File: src/rtl/cpu_sequencer_if.sv
// Load/enable interface between the instruction sequencer and the datapath
// blocks (IR, PC, accumulator, memory, bus driver). The sequencer is the
// master: it receives opcode/zero and drives every strobe.
interface cpu_sequencer_if #(
  parameter int opcode_width = 3,
  parameter int phase_width  = 3
);
  logic [opcode_width-1:0] opcode;
  logic                    zero;
  logic                    sel;
  logic                    rd;
  logic                    ld_ir;
  logic                    inc_pc;
  logic                    ld_pc;
  logic                    ld_ac;
  logic                    data_e;
  logic                    wr;
  logic                    halt;
  logic [phase_width-1:0]  phase;

  modport master (
    input  opcode, zero,
    output sel, rd, ld_ir, inc_pc, ld_pc, ld_ac, data_e, wr, halt, phase
  );

  modport slave (
    output opcode, zero,
    input  sel, rd, ld_ir, inc_pc, ld_pc, ld_ac, data_e, wr, halt, phase
  );
endinterface

File: src/rtl/cpu_sequencer.sv
// Eight-phase instruction sequencer. A 3-bit phase counter plus a sticky
// halted flag; all strobes are a combinational decode of phase, opcode,
// the accumulator-zero flag and halted. Only widths of 3 are supported.
module cpu_sequencer #(
  parameter int opcode_width = 3,
  parameter int phase_width  = 3
) (
  input  logic              clk,
  input  logic              rst,
  cpu_sequencer_if.master   bus
);

  typedef enum logic [phase_width-1:0] {
    INST_ADDR  = 3'd0,
    INST_FETCH = 3'd1,
    INST_LOAD  = 3'd2,
    IDLE       = 3'd3,
    OP_ADDR    = 3'd4,
    OP_FETCH   = 3'd5,
    ALU_OP     = 3'd6,
    STORE      = 3'd7
  } phase_e;

  localparam logic [opcode_width-1:0] OP_HLT = 3'd0;
  localparam logic [opcode_width-1:0] OP_SKZ = 3'd1;
  localparam logic [opcode_width-1:0] OP_ADD = 3'd2;
  localparam logic [opcode_width-1:0] OP_AND = 3'd3;
  localparam logic [opcode_width-1:0] OP_XOR = 3'd4;
  localparam logic [opcode_width-1:0] OP_LDA = 3'd5;
  localparam logic [opcode_width-1:0] OP_STO = 3'd6;
  localparam logic [opcode_width-1:0] OP_JMP = 3'd7;

  phase_e phase_q, phase_d;
  logic   halted_q, halted_d;
  logic   aluop;

  // Phase/halted register; reset aborts any instruction in flight.
  always_ff @(posedge clk) begin
    if (rst) begin
      phase_q  <= INST_ADDR;
      halted_q <= 1'b0;
    end else begin
      phase_q  <= phase_d;
      halted_q <= halted_d;
    end
  end

  // Next state: advance every cycle unless halted; HLT freezes at OP_ADDR.
  always_comb begin
    phase_d  = phase_q;
    halted_d = halted_q;
    if (!halted_q) begin
      if (phase_q == OP_ADDR && bus.opcode == OP_HLT) begin
        halted_d = 1'b1;
      end else begin
        phase_d = phase_e'(phase_q + 1'b1);
      end
    end
  end

  // Strobe decode; halted masks everything except the halt indication.
  always_comb begin
    aluop      = (bus.opcode == OP_ADD) || (bus.opcode == OP_AND) ||
                 (bus.opcode == OP_XOR) || (bus.opcode == OP_LDA);
    bus.sel    = 1'b0;
    bus.rd     = 1'b0;
    bus.ld_ir  = 1'b0;
    bus.inc_pc = 1'b0;
    bus.ld_pc  = 1'b0;
    bus.ld_ac  = 1'b0;
    bus.data_e = 1'b0;
    bus.wr     = 1'b0;
    bus.halt   = 1'b0;
    if (halted_q) begin
      bus.halt = 1'b1;
    end else begin
      case (phase_q)
        INST_ADDR: begin
          bus.sel = 1'b1;
        end
        INST_FETCH: begin
          bus.sel = 1'b1;
          bus.rd  = 1'b1;
        end
        INST_LOAD, IDLE: begin
          bus.sel   = 1'b1;
          bus.rd    = 1'b1;
          bus.ld_ir = 1'b1;
        end
        OP_ADDR: begin
          bus.inc_pc = 1'b1;
          bus.halt   = (bus.opcode == OP_HLT);
        end
        OP_FETCH: begin
          bus.rd = aluop;
        end
        ALU_OP: begin
          bus.rd     = aluop;
          bus.inc_pc = (bus.opcode == OP_SKZ) && bus.zero;
          bus.ld_pc  = (bus.opcode == OP_JMP);
          bus.data_e = (bus.opcode == OP_STO);
        end
        STORE: begin
          bus.rd     = aluop;
          bus.ld_ac  = aluop;
          bus.ld_pc  = (bus.opcode == OP_JMP);
          bus.inc_pc = (bus.opcode == OP_JMP);
          bus.data_e = (bus.opcode == OP_STO);
          bus.wr     = (bus.opcode == OP_STO);
        end
        default: begin
        end
      endcase
    end
  end

  assign bus.phase = phase_q;

endmodule
File: src/flat_wrapper.sv
// flat-port wrapper written by rule: the top's interface ports become plain ports
module cpu_sequencer_flat 
#(
  parameter int opcode_width = 3,
  parameter int phase_width  = 3
)
  (clk, rst, bus_opcode, bus_zero, bus_sel, bus_rd, bus_ld_ir, bus_inc_pc, bus_ld_pc, bus_ld_ac, bus_data_e, bus_wr, bus_halt, bus_phase);
  cpu_sequencer_if #(.opcode_width(opcode_width), .phase_width(phase_width)) bus_i ();
  input  logic clk;
  input  logic rst;
  input wire logic [$bits(bus_i.opcode)-1:0] bus_opcode;
  input wire logic [$bits(bus_i.zero)-1:0] bus_zero;
  output wire logic [$bits(bus_i.sel)-1:0] bus_sel;
  output wire logic [$bits(bus_i.rd)-1:0] bus_rd;
  output wire logic [$bits(bus_i.ld_ir)-1:0] bus_ld_ir;
  output wire logic [$bits(bus_i.inc_pc)-1:0] bus_inc_pc;
  output wire logic [$bits(bus_i.ld_pc)-1:0] bus_ld_pc;
  output wire logic [$bits(bus_i.ld_ac)-1:0] bus_ld_ac;
  output wire logic [$bits(bus_i.data_e)-1:0] bus_data_e;
  output wire logic [$bits(bus_i.wr)-1:0] bus_wr;
  output wire logic [$bits(bus_i.halt)-1:0] bus_halt;
  output wire logic [$bits(bus_i.phase)-1:0] bus_phase;
  assign bus_i.opcode = bus_opcode;
  assign bus_i.zero = bus_zero;
  assign bus_sel = bus_i.sel;
  assign bus_rd = bus_i.rd;
  assign bus_ld_ir = bus_i.ld_ir;
  assign bus_inc_pc = bus_i.inc_pc;
  assign bus_ld_pc = bus_i.ld_pc;
  assign bus_ld_ac = bus_i.ld_ac;
  assign bus_data_e = bus_i.data_e;
  assign bus_wr = bus_i.wr;
  assign bus_halt = bus_i.halt;
  assign bus_phase = bus_i.phase;
  cpu_sequencer #(.opcode_width(opcode_width), .phase_width(phase_width)) u_core (.clk(clk), .rst(rst), .bus(bus_i));
endmodule
File: config.mk
export PLATFORM = ihp-sg13g2
export DESIGN_NAME = cpu_sequencer_flat
export DESIGN_NICKNAME = d
export VERILOG_FILES = /design/src/rtl/cpu_sequencer_if.sv /design/src/rtl/cpu_sequencer.sv /design/src/flat_wrapper.sv
export SDC_FILE = /design/constraint.sdc
export NUM_CORES = 1
export LEC_CHECK = 0
export BUFFER_PORTS_ARGS = -buffer_cell sg13g2_buf_2
export CORE_AREA = 20 20 83 86
export DETAILED_ROUTE_END_ITERATION = 7
export DIE_AREA = 0 0 103 106
export GPL_TIMING_DRIVEN = 0
export RECOVER_POWER = 25
export SYNTH_ARGS = -nofsm -noshare
export SYNTH_HDL_FRONTEND = slang
export SYNTH_SLANG_ARGS = --single-unit
File: constraint.sdc
create_clock -name clk -period 0.8 [get_ports clk]
set_input_delay 0.08 -clock clk [delete_from_list [all_inputs] [get_ports clk]]
set_output_delay 0.08 -clock clk [all_outputs]
set_load 0.05 [all_outputs]
==> impl_metrics.env <==
export IMPL_synth_comb_area_leader="simple AND/OR/NAND/NOR gates"
export IMPL_power_switching_mw=0.183
export IMPL_yosysMostFrequentCell="nor2_1"
export IMPL_dp_hpwl_um=1220
export IMPL_fin_crit_ps=955
export IMPL_skew_ps=4.45
export IMPL_dp_slack_ps=-110
export IMPL_synth_ff_type="dfrbpq_1"
export IMPL_rows=16
export IMPL_path_clk_slew_ps=30
export IMPL_cts_tree="done"
export IMPL_cts_htree_levels=1
export IMPL_start_util_pct=14.3
export IMPL_stdcell_count=76
export IMPL_vdd_drop_max_uv=4850
export IMPL_drv_fanout=0
export IMPL_die_y_um=106
export IMPL_port_buffer_count=17
export IMPL_seqPwrFrac_pct=45.4
export IMPL_muxShareOfSynthArea_pct=0
export IMPL_slew_headroom_pct=93.5
export IMPL_synthTopCellsByCount="nor2_1, dfrbpq_1"
export IMPL_clock_sinks=4
export IMPL_clk_path_buf_depth=2
export IMPL_criticalPathCategory="register to primary output"
export IMPL_crit_required_ps=720
export IMPL_power_density_nw_per_um2=623
export IMPL_syn_area_per_cell_sq_um=14.2
export IMPL_fin_ws_ps=-155
export IMPL_synthSimpleGateAreaFrac_pct=39.6
export IMPL_fin_crit_sh_pct=119
export IMPL_ctsRootBufferMaster="buf_2"
export IMPL_synth_distinct_cells=18
export IMPL_core_sq_um=3770
export IMPL_antenna_left=0
export IMPL_grt_start_max_net_pins=6
export IMPL_grt_ovfl_total=0
export IMPL_r2r_slack_ps=-90
export IMPL_finalSetupViolCount=9
export IMPL_synth_xor_area_share_pct=8.05
export IMPL_drtIter0Drc=15
export IMPL_clk_latency_ps=140
export IMPL_p_sw_share_pct=27.8
export IMPL_vias=364
export IMPL_start_kind="register"
export IMPL_grtUsageTotal_pct=2.30
export IMPL_nets=83
export IMPL_drive_above_1_share_pct=57.9
export IMPL_max_cap_violations=0
export IMPL_n_antenna_cell=0
export IMPL_seq_area_frac_synth_pct=36.2
export IMPL_avgRoutedWirePerCell_um=22.2
export IMPL_cp_end_kind="primary output"
export IMPL_yosys_area_top_type="dfrbpq_1"
export IMPL_syn2layout_area_growth_pct=95.6
export IMPL_ctsHoldBuffers=0
export IMPL_status="complete, but fails checks"
export IMPL_clkPwrFrac_pct=21.0
export IMPL_die_w_um=103
export IMPL_first_pass_iters=3
export IMPL_yosysTopAreaCellShare_pct=36.2
export IMPL_fill_cells=272
export IMPL_worstPathMaxFanout=2
export IMPL_dieArea_sq_um=10900
export IMPL_max_freq_ghz=1.05
export IMPL_finalHoldViolations=0
export IMPL_combPwrFrac_pct=33.5
export IMPL_synth_compound_area_share_pct=11.7
export IMPL_antenna_found_initial=0
export IMPL_violations="setup timing"
export IMPL_ff_latch_area_sq_um=203
export IMPL_power_leakage_nw=177
export IMPL_tap_cells=0
export IMPL_hp_class="input pin to register"
export IMPL_gp_congestion=0.550
export IMPL_grt_pass1_wl_um=2700
export IMPL_intPower_mw=0.476
export IMPL_postRouteWirelength_um=1690
export IMPL_synthCells=38
export IMPL_drc_errors=0
export IMPL_netlist_top_cells_area="dfrbpq_1, xnor2_1, nor2_1"
export IMPL_rsz0062_at_grt="true"
export IMPL_pin_count=18
export IMPL_dpl_cell_count=58
export IMPL_drv_slew=0
export IMPL_multi_input_area_sq_um=348
export IMPL_via_per_inst=4.79
export IMPL_grt_pass1_vias=413
export IMPL_yosys_warnings=1
export IMPL_arrival_ps=870
export IMPL_cts_buffers=3
export IMPL_ys_ff_latch=4
export IMPL_worstMarginPinSlew_ps=164
export IMPL_syn_area_sq_um=541
## power by group through the flow
stage          Clock [mW]  Combinational, mW  Sequential, mW
4_1_cts             0.143              0.203           0.300
2_1_floorplan           0             0.0799           0.328
6_report            0.138              0.221           0.299
3_3_place_gp            0              0.148           0.310
5_1_grt             0.155              0.236           0.301
3_5_place_dp            0              0.150           0.311
## per-layer routing
layer | vias up | track usage [%] | wire length, um
Metal3 | 0 | 3.82 | 757
Metal2 | 160 | 5.66 | 928
Metal1 | 204 | - | -
Metal4 | 0 | 0 | 0
Metal5 | - | 0 | 0
## per-stage QoR
step	cell area [sq um]	setup TNS [ps]	utilization [%]	power [mW]	hold slack (ps)
global placement	729	-196	19.3	0.458	224
global route	1060	-1580	28.0	0.692	81.8
detailed placement	729	-225	19.3	0.461	227
floorplan	575	-1350	-	0.408	133
CTS	1000	-658	26.5	0.645	78.3
finish	1060	-955	28.0	0.659	75.4
## final timing paths
check,startpoint,endpoint,cells after the start
worst max-delay path,u_core.halted_q,bus_inc_pc,6
worst min register to register,u_core.bus.phase[0],u_core.bus.phase[0],2
worst max register to register,u_core.bus.phase[1],u_core.halted_q,6
worst min-delay path,rst,u_core.halted_q,2
## sequential cells by signal, indices dropped and copies added, names as in the netlist
| register | cells |
|---|---|
| u_core.bus.phase | 3 |
| u_core.halted_q | 1 |
## repair_timing
action,4_1_cts,5_1_grt
endpoints found under the setup margin,8,11
pin swaps,8,8
setup buffers,13,4
resized for setup,22,11
## layout make-up
class / count / share of cell area, %
Tie cell: 4 / 2.74
Sequential cell: 4 / 19.2
Inverter: 3 / 2.23
Timing Repair Buffer: 31 / 39.6
Multi-Input combinational cell: 30 / 32.9
Clock buffer: 4 / 3.26
## kinds of logic (layout without fill, tap and decap cells)
| kind of cell | after synthesis | after routing |
|---|---|---|
| compound gates | 5 | 5 |
| xor+xnor | 3 | 3 |
| buf+inv | 3 | 38 |
| flops | 4 | 4 |
| other cells | 1 | 4 |
| simple gates | 22 | 22 |
## critical path, stage by stage, from the launching register on
cell and delay [ps]:
dfrbpq_2 190, buf_1 80, buf_1 80, or2_2 140, nor2_2 50, a21o_2 110
buf_8 90
## cells in the final DEF, fill, tap and decap left out, types with 3 or more instances in the layout
master,synthesis,layout
buf_1,0,8
buf_2,0,16
buf_8,0,10
dfrbpq_2,0,4
nand2_1,3,3
nor2_2,0,3
tiehi,1,4
xnor2_1,3,3
Note: power is estimated with default switching activity, not from simulation.
